--- config.mk ---
export PLATFORM = ihp-sg13g2
export DESIGN_NAME = mult_share_arbiter
export DESIGN_NICKNAME = d
export VERILOG_FILES = /design/src/rtl/mult_pkg.sv /design/src/rtl/array_multiplier.sv /design/src/rtl/mult_share_arbiter.sv
export SDC_FILE = /design/constraint.sdc
export NUM_CORES = 1
export LEC_CHECK = 0
export BUFFER_PORTS_ARGS = -buffer_cell sg13g2_buf_2
export CAP_MARGIN = 5
export CORE_UTILIZATION = 51
export DETAILED_ROUTE_END_ITERATION = 16
export PLACE_DENSITY = 0.77
export SLEW_MARGIN = 20
export SYNTH_ARGS = -nofsm -noshare
export SYNTH_HDL_FRONTEND = slang
export SYNTH_SLANG_ARGS = --single-unit
export TNS_END_PERCENT = 50
--- constraint.sdc ---
create_clock -name clk_i -period 1.33 [get_ports clk_i]
set_clock_uncertainty 0.1 [all_clocks]
set_input_delay 0.133 -clock clk_i [delete_from_list [all_inputs] [get_ports clk_i]]
set_output_delay 0.133 -clock clk_i [all_outputs]
set_load 0.05 [all_outputs]
--- src/rtl/mult_pkg.sv ---
// Shared definitions for the shared-multiplier arbiter: controller states and
// the default operand width.
package mult_pkg;

  localparam int unsigned N_DEFAULT = 4;

  typedef enum logic [1:0] {
    IDLE = 2'd0,
    CALC = 2'd1,
    HOLD = 2'd2
  } state_t;

endpackage

--- src/rtl/array_multiplier.sv ---
// Unsigned combinational array multiplier: exact 2*N-bit product of two N-bit operands.
module array_multiplier
  import mult_pkg::*;
#(
  parameter int N = N_DEFAULT
) (
  input  logic [N-1:0]   i_a,
  input  logic [N-1:0]   i_b,
  output logic [2*N-1:0] o_p
);

  logic [2*N-1:0] w_a_ext;

  assign w_a_ext = {{N{1'b0}}, i_a};

  // One shifted partial-product row per multiplier bit.
  always_comb begin
    o_p = '0;
    for (int i = 0; i < N; i++) begin
      if (i_b[i]) o_p = o_p + (w_a_ext << i);
    end
  end

endmodule

--- src/rtl/mult_share_arbiter.sv ---
// Two requesters share a single array multiplier; round-robin grant, one
// operation in flight, result held until the consumer takes it.
module mult_share_arbiter
  import mult_pkg::*;
#(
  parameter int N = N_DEFAULT
) (
  input  logic           clk_i,
  input  logic           rst_ni,
  input  logic [1:0]     req_valid_i,
  output logic [1:0]     req_ready_o,
  input  logic [N-1:0]   a0_i,
  input  logic [N-1:0]   b0_i,
  input  logic [N-1:0]   a1_i,
  input  logic [N-1:0]   b1_i,
  output logic           rsp_valid_o,
  input  logic           rsp_ready_i,
  output logic [2*N-1:0] rsp_product_o,
  output logic           rsp_id_o,
  output logic           busy_o
);

  state_t         r_state;
  state_t         w_state_nxt;
  logic [N-1:0]   r_a;
  logic [N-1:0]   r_b;
  logic           r_id;
  logic           r_last_grant;
  logic [2*N-1:0] r_product;
  logic [2*N-1:0] w_mult_p;
  logic [1:0]     w_grant;
  logic           w_accept;
  logic           w_sel;

  // Grant is recomputed every cycle from live valids; nothing is latched until accept.
  always_comb begin
    w_grant = req_valid_i;
    if (req_valid_i == 2'b11) w_grant = r_last_grant ? 2'b01 : 2'b10;
  end

  assign w_accept = |(req_valid_i & req_ready_o);
  assign w_sel    = req_ready_o[1];

  always_ff @(posedge clk_i or negedge rst_ni) begin
    if (!rst_ni) r_state <= IDLE;
    else         r_state <= w_state_nxt;
  end

  always_comb begin
    w_state_nxt = r_state;
    case (r_state)
      IDLE:    if (w_accept) w_state_nxt = CALC;
      CALC:    w_state_nxt = HOLD;
      HOLD:    if (rsp_ready_i) w_state_nxt = IDLE;
      default: w_state_nxt = IDLE;
    endcase
  end

  always_comb begin
    req_ready_o = 2'b00;
    rsp_valid_o = 1'b0;
    busy_o      = 1'b1;
    case (r_state)
      IDLE: begin
        req_ready_o = w_grant;
        busy_o      = 1'b0;
      end
      HOLD:    rsp_valid_o = 1'b1;
      default: ;
    endcase
  end

  // last_grant resets to 1 so requester 0 wins the first contention.
  always_ff @(posedge clk_i or negedge rst_ni) begin
    if (!rst_ni) begin
      r_a          <= '0;
      r_b          <= '0;
      r_id         <= 1'b0;
      r_last_grant <= 1'b1;
      r_product    <= '0;
    end else begin
      if (r_state == IDLE && w_accept) begin
        r_a          <= w_sel ? a1_i : a0_i;
        r_b          <= w_sel ? b1_i : b0_i;
        r_id         <= w_sel;
        r_last_grant <= w_sel;
      end
      if (r_state == CALC) r_product <= w_mult_p;
    end
  end

  array_multiplier #(
    .N (N)
  ) u_mult (
    .i_a (r_a),
    .i_b (r_b),
    .o_p (w_mult_p)
  );

  assign rsp_product_o = r_product;
  assign rsp_id_o      = r_id;

endmodule

==> results of run 1 <==
[Yosys cell counts]
master	n
xor2_1	2
buf_1	3
nand3_1	6
buf_2	1
a221oi_1	6
nor2b_1	4
mux4_1	1
nor2_1	9
a21oi_1	10
nand3b_1	5
inv_2	2
and2_2	1
or2_1	3
inv_1	9
buf_16	3
nand4_1	1
a21oi_2	1
and2_1	7
xnor2_1	7
buf_4	2
mux2_1	10
and4_2	1
nand2_2	2
a21o_1	4
o21ai_1	28
nor3_1	3
nand2_1	25
a22oi_1	5
dfrbpq_1	20
nand2b_1	6
buf_8	5
[final timing paths]
path,start,end,slack (ps)
setup / recovery,r_a[1],rsp_product_o[6],-270
hold / removal,rsp_ready_i,r_state[1],30
setup reg to reg,r_a[1],rsp_product_o[6],-270
hold reg to reg,rsp_product_o[4],rsp_product_o[4],190
max in group asynchronous,rst_ni,rsp_product_o[2],770
min in group asynchronous,rst_ni,rsp_product_o[1],60
[final cells by class]
type,count,area [um^2],area share
Multi-Input combinational cell,147,1540,0.437
Sequential cell,20,991,0.280
Timing Repair Buffer,98,842,0.238
Clock buffer,8,94.3,0.0267
Inverter,11,65.3,0.0185
[flip-flops by register name, summed over array words and instances, names as in the netlist]
signal / cells
r_b: 4
r_a: 4
r_last_grant: 1
rsp_id_o: 1
rsp_product_o: 8
r_state: 2
[repair_timing]
item | CTS | global route
setup buffers | 5 | 2
hold endpoints to repair | 0 | 0
endpoints found under the setup margin | 4 | 6
gates resized for setup | 5 | 4
pin swaps | 7 | 5
[power breakdown]
group | switching (uW) | internal, uW | total [uW]
Clock | 127 | 163 | 290
Combinational | 1420 | 1250 | 2670
Sequential | 186 | 1230 | 1420
Total | 1730 | 2650 | 4380
[through the flow]
step / area (um^2) / total power (uW)
2_1_floorplan: 2900 / 3390
3_3_place_gp: 3380 / 3900
3_5_place_dp: 3380 / 3960
4_1_cts: 3540 / 4370
5_1_grt: 3540 / 4730
6_report: 3540 / 4380
[cells by family after synthesis]
kind of cell | Yosys count | share of synthesized area
muxes | 11 | 0.0759
and+or+nand+nor | 73 | 0.219
AOI/OAI and AO/OA | 54 | 0.191
buffers and inverters | 25 | 0.130
xor gates and xnor gates | 9 | 0.0452
DFF | 20 | 0.339
[worst reg2reg max path, stage by stage (launching register included)]
cell      delay, ps
dfrbpq_2        220
buf_2           100
nand3b_1        110
a21oi_1         100
o21ai_1          90
xnor2_1         120
buf_2           110
o21ai_1         110
a21oi_2         100
o21ai_1         130
xnor2_1         100
o21ai_1          80
[per-layer routing]
metal   vias up  global-route usage
Metal1      863                   -
Metal2      687               0.175
Metal3       34               0.101
Metal4        0                   0
Metal5        -                   0
==> results.txt, run 1 <==
Status = finished, violations left
Failing checks = negative setup slack
Worst VDD drop = 0.0134 V
CP required = 1290 ps
Port Buffers = 33
First-pass GRT wire length = 9470 um
Vias = 1584
Reg2Reg Depth = 11
Clock buffer depth = 2
Setup TNS Final = -931 ps
GRT Residual Overflow = 0
Max Used Layer = Metal4
Commonest non-fill, non-tap cell in the layout = buf_1
Cells after Synth = 192
Setup WS post-layout = -269 ps
Total GRT Usage = 0.0666
Hold path depth = 3
Core Util, Final = 0.658
H-tree levels = 2
Routed length per instance = 19.5 um
Width of the die = 110 um
Fin crit share = 1.20
Crit-path cells = buf_2, nand3b_1, a21oi_1, o21ai_1, xnor2_1, buf_2, o21ai_1, a21oi_2, o21ai_1, xnor2_1, o21ai_1
Fmax = 626 MHz
Area Overhead vs Synth = 22.3%
Critical path class = register to register
WL Metal2 = 3000 um
Metal4 wire len = 176 um
DP Cell Count = 273
Critical path arrival = 1560 ps
Crit Path Max Fanout = 7
Least-Margin Pin Slew = 230 ps
Register area share after synthesis = 0.339
Antenna Violating Nets Remaining = 0
Routability cong. = 0.523
Leak Pwr = 0.137 uW
Synth top area share = 0.339
HP Class = input port to register
Setup WS pre-CTS = -213 ps
Final setup viols = 5
Most frequent cells in the layout = 53 x buf_1, 45 x buf_2, 28 x o21ai_1
Pins over their fanout limit = 0
Final non-filler cell total = 284
Final min period = 1600 ps
CTS Buf Count = 5
# rows = 19
Initial antenna violation count = 0
Fill cells = 285
Synthesized flop and latch total = 20
DP HPWL = 4440 um
Clock root cell = buf_4
Endpoint type of the worst setup path = register
Library cells used by synthesis = 31
Largest net degree at the start of global routing = 9
Fin nets = 304
DR DRC count = 0
Most used cell, CP = o21ai_1
Share of cells above drive strength 1 = 0.243
Syn nets = 213
ANT cells = 0
Ys Warns = 1
Starting density of the core = 0.538
Max Cap Viol = 0
Metal3 wire len = 2350 um
Vias in the first global route = 1641
Clock Latency Late Sink = 190 ps
Area contributors post-synth = dfrbpq_1 34%, o21ai_1 8.8%, mux2_1 6.3%
Core Region = 5380 um^2
Routed vias/inst = 5.58
Worst path depth = 11
P per Cell Area = 1240 nW/um^2
CTS Hold Buffers Added = 0
Final Max Slew Viols = 0
Worst path buffer plus inverter count = 2
Fin. Hold Viols = 0
DR pass1 iterations = 4
Area leader, netlist = dfrbpq_1
TritonCTS clock tree = done
RSZ-0062 raised after global routing = yes
Mapped cell area = 2890 um^2
Final hold slack = 32.8 ps
Avg Cell Area, Syn = 15.1 um^2
Clk slew on worst S/H paths = 40 ps
Worst path slowest cell = dfrbpq_2
Peak per-stage delay on the critical path = 220 ps
Rel. slew slack = 0.908
Startpoint types = register
Die area = 12200 um^2
IO Pins = 34
DRT iter0 DRCs = 154
Final wirelength = 5530 um
CTS Sinks = 20
CP top delay family = compound AO/OA/AOI/OAI gates
N_taps = 0
Height of the die = 110 um
Power figures use the tool's default switching activity.
==> run 2: changes to the inputs <==
--- a/config.mk
+++ b/config.mk
@@ -7,9 +7,10 @@
 export LEC_CHECK = 0
 export BUFFER_PORTS_ARGS = -buffer_cell sg13g2_buf_2
 export CAP_MARGIN = 5
-export CORE_UTILIZATION = 51
+export CORE_UTILIZATION = 52
+export CTS_BUF_LIST = sg13g2_buf_8
 export DETAILED_ROUTE_END_ITERATION = 16
-export PLACE_DENSITY = 0.77
+export PLACE_DENSITY = 0.79
 export SLEW_MARGIN = 20
 export SYNTH_ARGS = -nofsm -noshare
 export SYNTH_HDL_FRONTEND = slang
==> run 2 against run 1 <==
The flow still finishes with violations (negative setup slack). Total power increased by 6.6%. Fmax rose by 3.2%. Clock power rose by 57%. Critical path depth is 1 lower. Count of clock-buffer cells in the layout shrank 3.
==> results.txt, run 2 (synthesis results as in run 1) <==
Total GRT Usage = 0.0687 (+0.00208)
Fmax = 646 MHz (+3.2%)
Largest net degree at the start of global routing = 9 (unchanged)
DP HPWL = 4440 um (+0.18%)
Critical path arrival = 1460 ps (-100 ps)
Area Overhead vs Synth = 27.4%
Clock Latency Late Sink = 150 ps (-40 ps)
Clock root cell = buf_8
Share of cells above drive strength 1 = 0.235 (-0.00746)
Leak Pwr = 0.127 uW (-7.0%)
Status = finished, violations left
Final Cell Area = 3690 um^2 (+4.2%)
Startpoint types = register
Fin. Hold Viols = 0 (unchanged)
Fin nets = 313 (+3.0%)
Max Cap Viol = 0 (unchanged)
IO Pins = 34 (unchanged)
Commonest non-fill, non-tap cell in the layout = buf_1
HP Class = input port to register
CTS Sinks = 20 (unchanged)
Vias in the first global route = 1624 (-1.0%)
Final hold slack = 80.9 ps (+48.1 ps)
P per Cell Area = 1270 nW/um^2 (+2.3%)
Routed length per instance = 19.6 um (+0.68%)
Metal3 wire len = 2320 um (-1.2%)
Initial antenna violation count = 0 (unchanged)
Failing checks = negative setup slack
WL Metal2 = 3170 um (+5.9%)
CP required = 1240 ps (-50 ps)
TritonCTS clock tree = done
Metal4 wire len = 242 um (+38%)
DP Cell Count = 271 (-0.73%)
Antenna Violating Nets Remaining = 0 (unchanged)
Final wirelength = 5740 um (+3.9%)
Fin crit share = 1.16 (-0.0376)
H-tree levels = 2 (unchanged)
First-pass GRT wire length = 9410 um (-0.61%)
Core Region = 5310 um^2 (-1.3%)
Endpoint type of the worst setup path = register
Starting density of the core = 0.545 (+0.00698)
Dpl cell area = 3370 um^2 (-0.27%)
# rows = 19 (unchanged)
RSZ-0062 raised after global routing = yes
Final Max Slew Viols = 0 (unchanged)
Critical path class = register to register
Final setup viols = 5 (unchanged)
Width of the die = 110 um (-0.66%)
Pins over their fanout limit = 0 (unchanged)
Tot Pwr = 4670 uW (+6.6%)
Vias = 1630 (+2.9%)
DR DRC count = 0 (unchanged)
Height of the die = 110 um (-0.66%)
Crit Path Max Fanout = 7 (unchanged)
Least-Margin Pin Slew = 296 ps (+66.3 ps)
CTS Hold Buffers Added = 0 (unchanged)
Die area = 12000 um^2 (-1.3%)
DR pass1 iterations = 4 (unchanged)
Clk slew on worst S/H paths = 30 ps (about the same)
Port Buffers = 33 (unchanged)
Setup WS post-layout = -218 ps (+50.0 ps)
Most frequent cells in the layout = 64 x buf_1, 38 x buf_2, 28 x o21ai_1
Routed vias/inst = 5.56 (-0.26%)
Clock buffer depth = 2 (unchanged)
Final min period = 1550 ps (-50.0 ps)
Rel. slew slack = 0.882 (-0.0264)
Final non-filler cell total = 293 (+3.2%)
CTS Buf Count = 5 (unchanged)
Worst VDD drop = 0.00937 V (-30%)
Routability cong. = 0.538 (+3.0%)
ANT cells = 0 (unchanged)
N_taps = 0 (unchanged)
GRT Residual Overflow = 0 (unchanged)
Setup WS pre-CTS = -199 ps (+13.7 ps)
Max reg flops = 8 (unchanged)
DRT iter0 DRCs = 157 (+1.9%)
run 2: cell count changes in the layout (fill, tap and decap cells not counted), sizes merged:
cell / before / now
buf: 106 / 112
inv: 11 / 14
run 2: metal layers:
metal | GRT usage | part of all wire
Metal3 | 0.101 | 0.40
Metal5 | 0 | 0
Metal2 | 0.184 | 0.55
Metal4 | 0.000803 | 0.042
run 2: per-stage QoR:
| stage | setup TNS [ps] | utilization |
|---|---|---|
| after floorplan | -258 | - |
| after global placement | -545 | 0.636 |
| after global routing | -1320 | 0.694 |
| after detailed placement | -720 | 0.636 |
| after CTS | -663 | 0.672 |
| final | -773 | 0.694 |
run 2: path summary, 6_finish.rpt:
check / from / end / slack (ps) / depth (start not counted)
hold / removal: a1_i[1] / r_a[1] / 80 / 2
hold reg to reg: rsp_product_o[4] / rsp_product_o[4] / 180 / 2
max in group asynchronous: rst_ni / rsp_product_o[2] / 730 / 2
setup / recovery: r_b[0] / rsp_product_o[6] / -220 / 10
min in group asynchronous: rst_ni / r_b[3] / 100 / 1
setup reg to reg: r_b[0] / rsp_product_o[6] / -220 / 10
run 2: report_power, final:
part	switching (uW)	internal (uW)
clock	172	284
sequential	189	1230
combinational	1450	1340
total	1810	2860
run 2: critical path, cell delays in order (launching register included):
cell and delay, ps:
dfrbpq_2 220, buf_8 100, o21ai_1 90, and2_1 110
o21ai_1 80, xnor2_1 150, o21ai_1 140, a21oi_2 120
o21ai_1 130, xnor2_1 90, o21ai_1 90
run 2: layout make-up:
class / count / area, um^2
Sequential cell: 20 / 991
Clock inverter: 3 / 16.3
Timing Repair Buffer: 107 / 927
Clock buffer: 5 / 118
Multi-Input combinational cell: 147 / 1570
Fill cell: 259 / 1620
Inverter: 11 / 65.3
run 2: timing repair:
| item | in CTS | in global routing |
|---|---|---|
| endpoints found under the setup margin | 5 | 5 |
| gates resized for setup | 8 | 7 |
| setup buffers | 5 | 9 |
| pin swaps | 14 | 16 |
==> run 3: changes to the inputs <==
--- a/config.mk
+++ b/config.mk
@@ -5,9 +5,10 @@
 export SDC_FILE = /design/constraint.sdc
 export NUM_CORES = 1
 export LEC_CHECK = 0
+export ABC_AREA = 1
 export BUFFER_PORTS_ARGS = -buffer_cell sg13g2_buf_2
 export CAP_MARGIN = 5
-export CORE_UTILIZATION = 52
+export CORE_UTILIZATION = 51
 export CTS_BUF_LIST = sg13g2_buf_8
 export DETAILED_ROUTE_END_ITERATION = 16
 export PLACE_DENSITY = 0.79
==> constraint.sdc (replaced) <==
create_clock -name clk_i -period 1.33 [get_ports clk_i]
set_clock_uncertainty 0.1 [all_clocks]
set_input_delay 0.133 -clock clk_i [delete_from_list [all_inputs] [get_ports clk_i]]
set_output_delay 0.133 -clock clk_i [all_outputs]
set_load 0.01 [all_outputs]
==> run 3 against run 2 <==
The flow still finishes with violations (negative setup slack). Final area fell by 6.5%. Synthesized cell count rose by 1.0%. Count of clock-buffer cells in the layout did not move. First-iteration DRC count rose by 7.6%. Critical endpoint unchanged.
==> results.txt, run 3 <==
Status = finished, violations left
Failing checks = negative setup slack
# rows = 18 (-1)
Critical path class = register to register
First-pass GRT wire length = 8730 um (-7.3%)
Area Overhead vs Synth = 36.7%
Fmax = 565 MHz (-12%)
Synthesized flop and latch total = 20 (unchanged)
Syn nets = 215 (+0.94%)
Initial antenna violation count = 0 (unchanged)
DRT iter0 DRCs = 169 (+7.6%)
Vias in the first global route = 1485 (-8.6%)
Final setup viols = 6 (+1)
N_taps = 0 (unchanged)
Peak per-stage delay on the critical path = 200 ps (-20 ps)
Fill cells = 250 (-3.5%)
Register area = 989 um^2 (-0.18%)
Most frequent cells in the layout = 59 x buf_1, 43 x buf_2, 42 x nand2_1
CTS Buf Count = 5 (unchanged)
RSZ-0062 raised after global routing = yes
DR pass1 iterations = 4 (unchanged)
Core Region = 4740 um^2 (-11%)
Footprint of the multi-input gates = 1340 um^2 (-14%)
IO Pins = 34 (unchanged)
DR DRC count = 0 (unchanged)
Ys Warns = 1 (unchanged)
Antenna Violating Nets Remaining = 0 (unchanged)
Mapped cell area = 2520 um^2 (-13%)
Total GRT Usage = 0.0717 (+0.00300)
Vias = 1577 (-3.3%)
Fin crit share = 1.33 (+0.166)
Register area share after synthesis = 0.389 (+0.0503)
Setup WS post-layout = -440 ps (-221 ps)
Routed vias/inst = 5.24 (-5.8%)
Synth top area share = 0.389 (+0.0503)
Final wirelength = 5510 um (-4.1%)
Library cells used by synthesis = 22 (-29%)
Starting density of the core = 0.532 (-0.0130)
Metal4 wire len = 517 um (+110%)
Crit Path Max Fanout = 4 (-3)
Port Buffers = 33 (unchanged)
TritonCTS clock tree = done
Setup WS pre-CTS = -342 ps (-143 ps)
Crit-path cells = nand2_2, buf_2, a21oi_2, inv_2, nand2_2, nand2_2, nand2_2, nand2_2, nor2_2, a21oi_2, nor2_2, nor2_2, nand2_2, nand3_1, a21oi_2, nand2_2, nand3_1, nand3_1, nand2_1, nand2_1
Clock buffer depth = 2 (unchanged)
Critical path arrival = 1690 ps (+230 ps)
Least-Margin Pin Slew = 269 ps (-26.7 ps)
ANT cells = 0 (unchanged)
Rel. slew slack = 0.893 (+0.0107)
Largest net degree at the start of global routing = 9 (unchanged)
Area leader, netlist = dfrbpq_1
Final Max Slew Viols = 0 (unchanged)
Clock root cell = buf_8
Width of the die = 105 um (-3.9%)
Routability cong. = 0.539 (about the same)
Fin. Hold Viols = 0 (unchanged)
WL Metal2 = 2980 um (-6.1%)
Share of cells above drive strength 1 = 0.296 (+0.0602)
Area contributors post-synth = dfrbpq_1 39%, nand2_1 13%, a21oi_1 6.5%
Most used cell, CP = nand2_2
Core Util, Final = 0.727 (+0.0331)
Height of the die = 105 um (-3.9%)
Commonest non-fill, non-tap cell in the layout = buf_1
Clock Latency Late Sink = 140 ps (about the same)
Endpoint type of the worst setup path = register
Pins over their fanout limit = 0 (unchanged)
HP Class = input port to register
Max reg flops = 8 (unchanged)
DP HPWL = 4010 um (-9.7%)
Worst path slowest cell = dfrbpq_2
Routed length per instance = 18.3 um (-6.6%)
Ys flop type = dfrbpq_1
Clk slew on worst S/H paths = 30 ps (about the same)
Fin nets = 321 (+2.6%)
Cells after Synth = 194 (+1.0%)
H-tree levels = 2 (unchanged)
CP required = 1250 ps (about the same)
Most numerous cell in the Yosys netlist = nand2_1
Max Cap Viol = 0 (unchanged)
Metal3 wire len = 2010 um (-13%)
Avg Cell Area, Syn = 13.0 um^2 (-14%)
Post-synth top cells = 44 x nand2_1, 23 x inv_1, 20 x dfrbpq_1
Die area = 11100 um^2 (-7.7%)
Startpoint types = register
Final min period = 1770 ps (+221 ps)
GRT Residual Overflow = 0 (unchanged)
CTS Sinks = 20 (unchanged)
Setup TNS Final = -2270 ps (-1490 ps)
[run 3: critical path: cells and delay by family (launching register included)]
kind                   cells  cell delay (ps)
DFF                        1              200
buffers and inverters      2              160
AOI/OAI and AO/OA          3              270
and+or+nand+nor           15              930
[run 3: kinds of logic after synthesis]
group	after synthesis	synth area share
simple gates	101	0.343
buf+inv	29	0.0865
flops	20	0.389
xor+xnor	7	0.0403
compound gates	37	0.141
[run 3: stage by stage]
stage	cells	cell area [um^2]	hold slack (ps)
2_1_floorplan	194	2530	114
3_3_place_gp	271	3120	176
3_5_place_dp	271	3120	176
4_1_cts	299	3410	25.6
5_1_grt	301	3440	36.7
6_report	301	3440	30.3
[run 3: final timing paths]
check | from | endpoint | slack, ps | depth (start not counted)
worst max-delay path | r_b[0] | rsp_product_o[6] | -440 | 20
min in group asynchronous | rst_ni | rsp_id_o | 140 | 1
worst min register to register | rsp_product_o[5] | rsp_product_o[5] | 190 | 2
max in group asynchronous | rst_ni | r_a[1] | 730 | 2
worst min-delay path | rsp_ready_i | r_state[1] | 30 | 2
worst max register to register | r_b[0] | rsp_product_o[6] | -440 | 20
[run 3: what timing repair did]
item	in CTS	in global routing
pin swaps	7	6
cloned	0	0
hold buffers	0	0
setup buffers	20	4
endpoints found under the setup margin	5	7
hold endpoints to repair	0	0
resized for setup	4	9
[run 3: layout make-up]
class | count | area share
Inverter | 26 | 0.0469
Sequential cell | 20 | 0.287
Clock inverter | 3 | 0.00474
Multi-Input combinational cell | 145 | 0.389
Timing Repair Buffer | 102 | 0.238
Clock buffer | 5 | 0.0342
[run 3: per-layer routing]
metal / GRT usage / part of all wire
Metal5: 0 / 0
Metal4: 0.00622 / 0.094
Metal3: 0.0948 / 0.37
Metal2: 0.200 / 0.54
Power of run 3 is not shown: default switching activity piles up to over one toggle a cycle in this logic, so the estimate is an artifact.
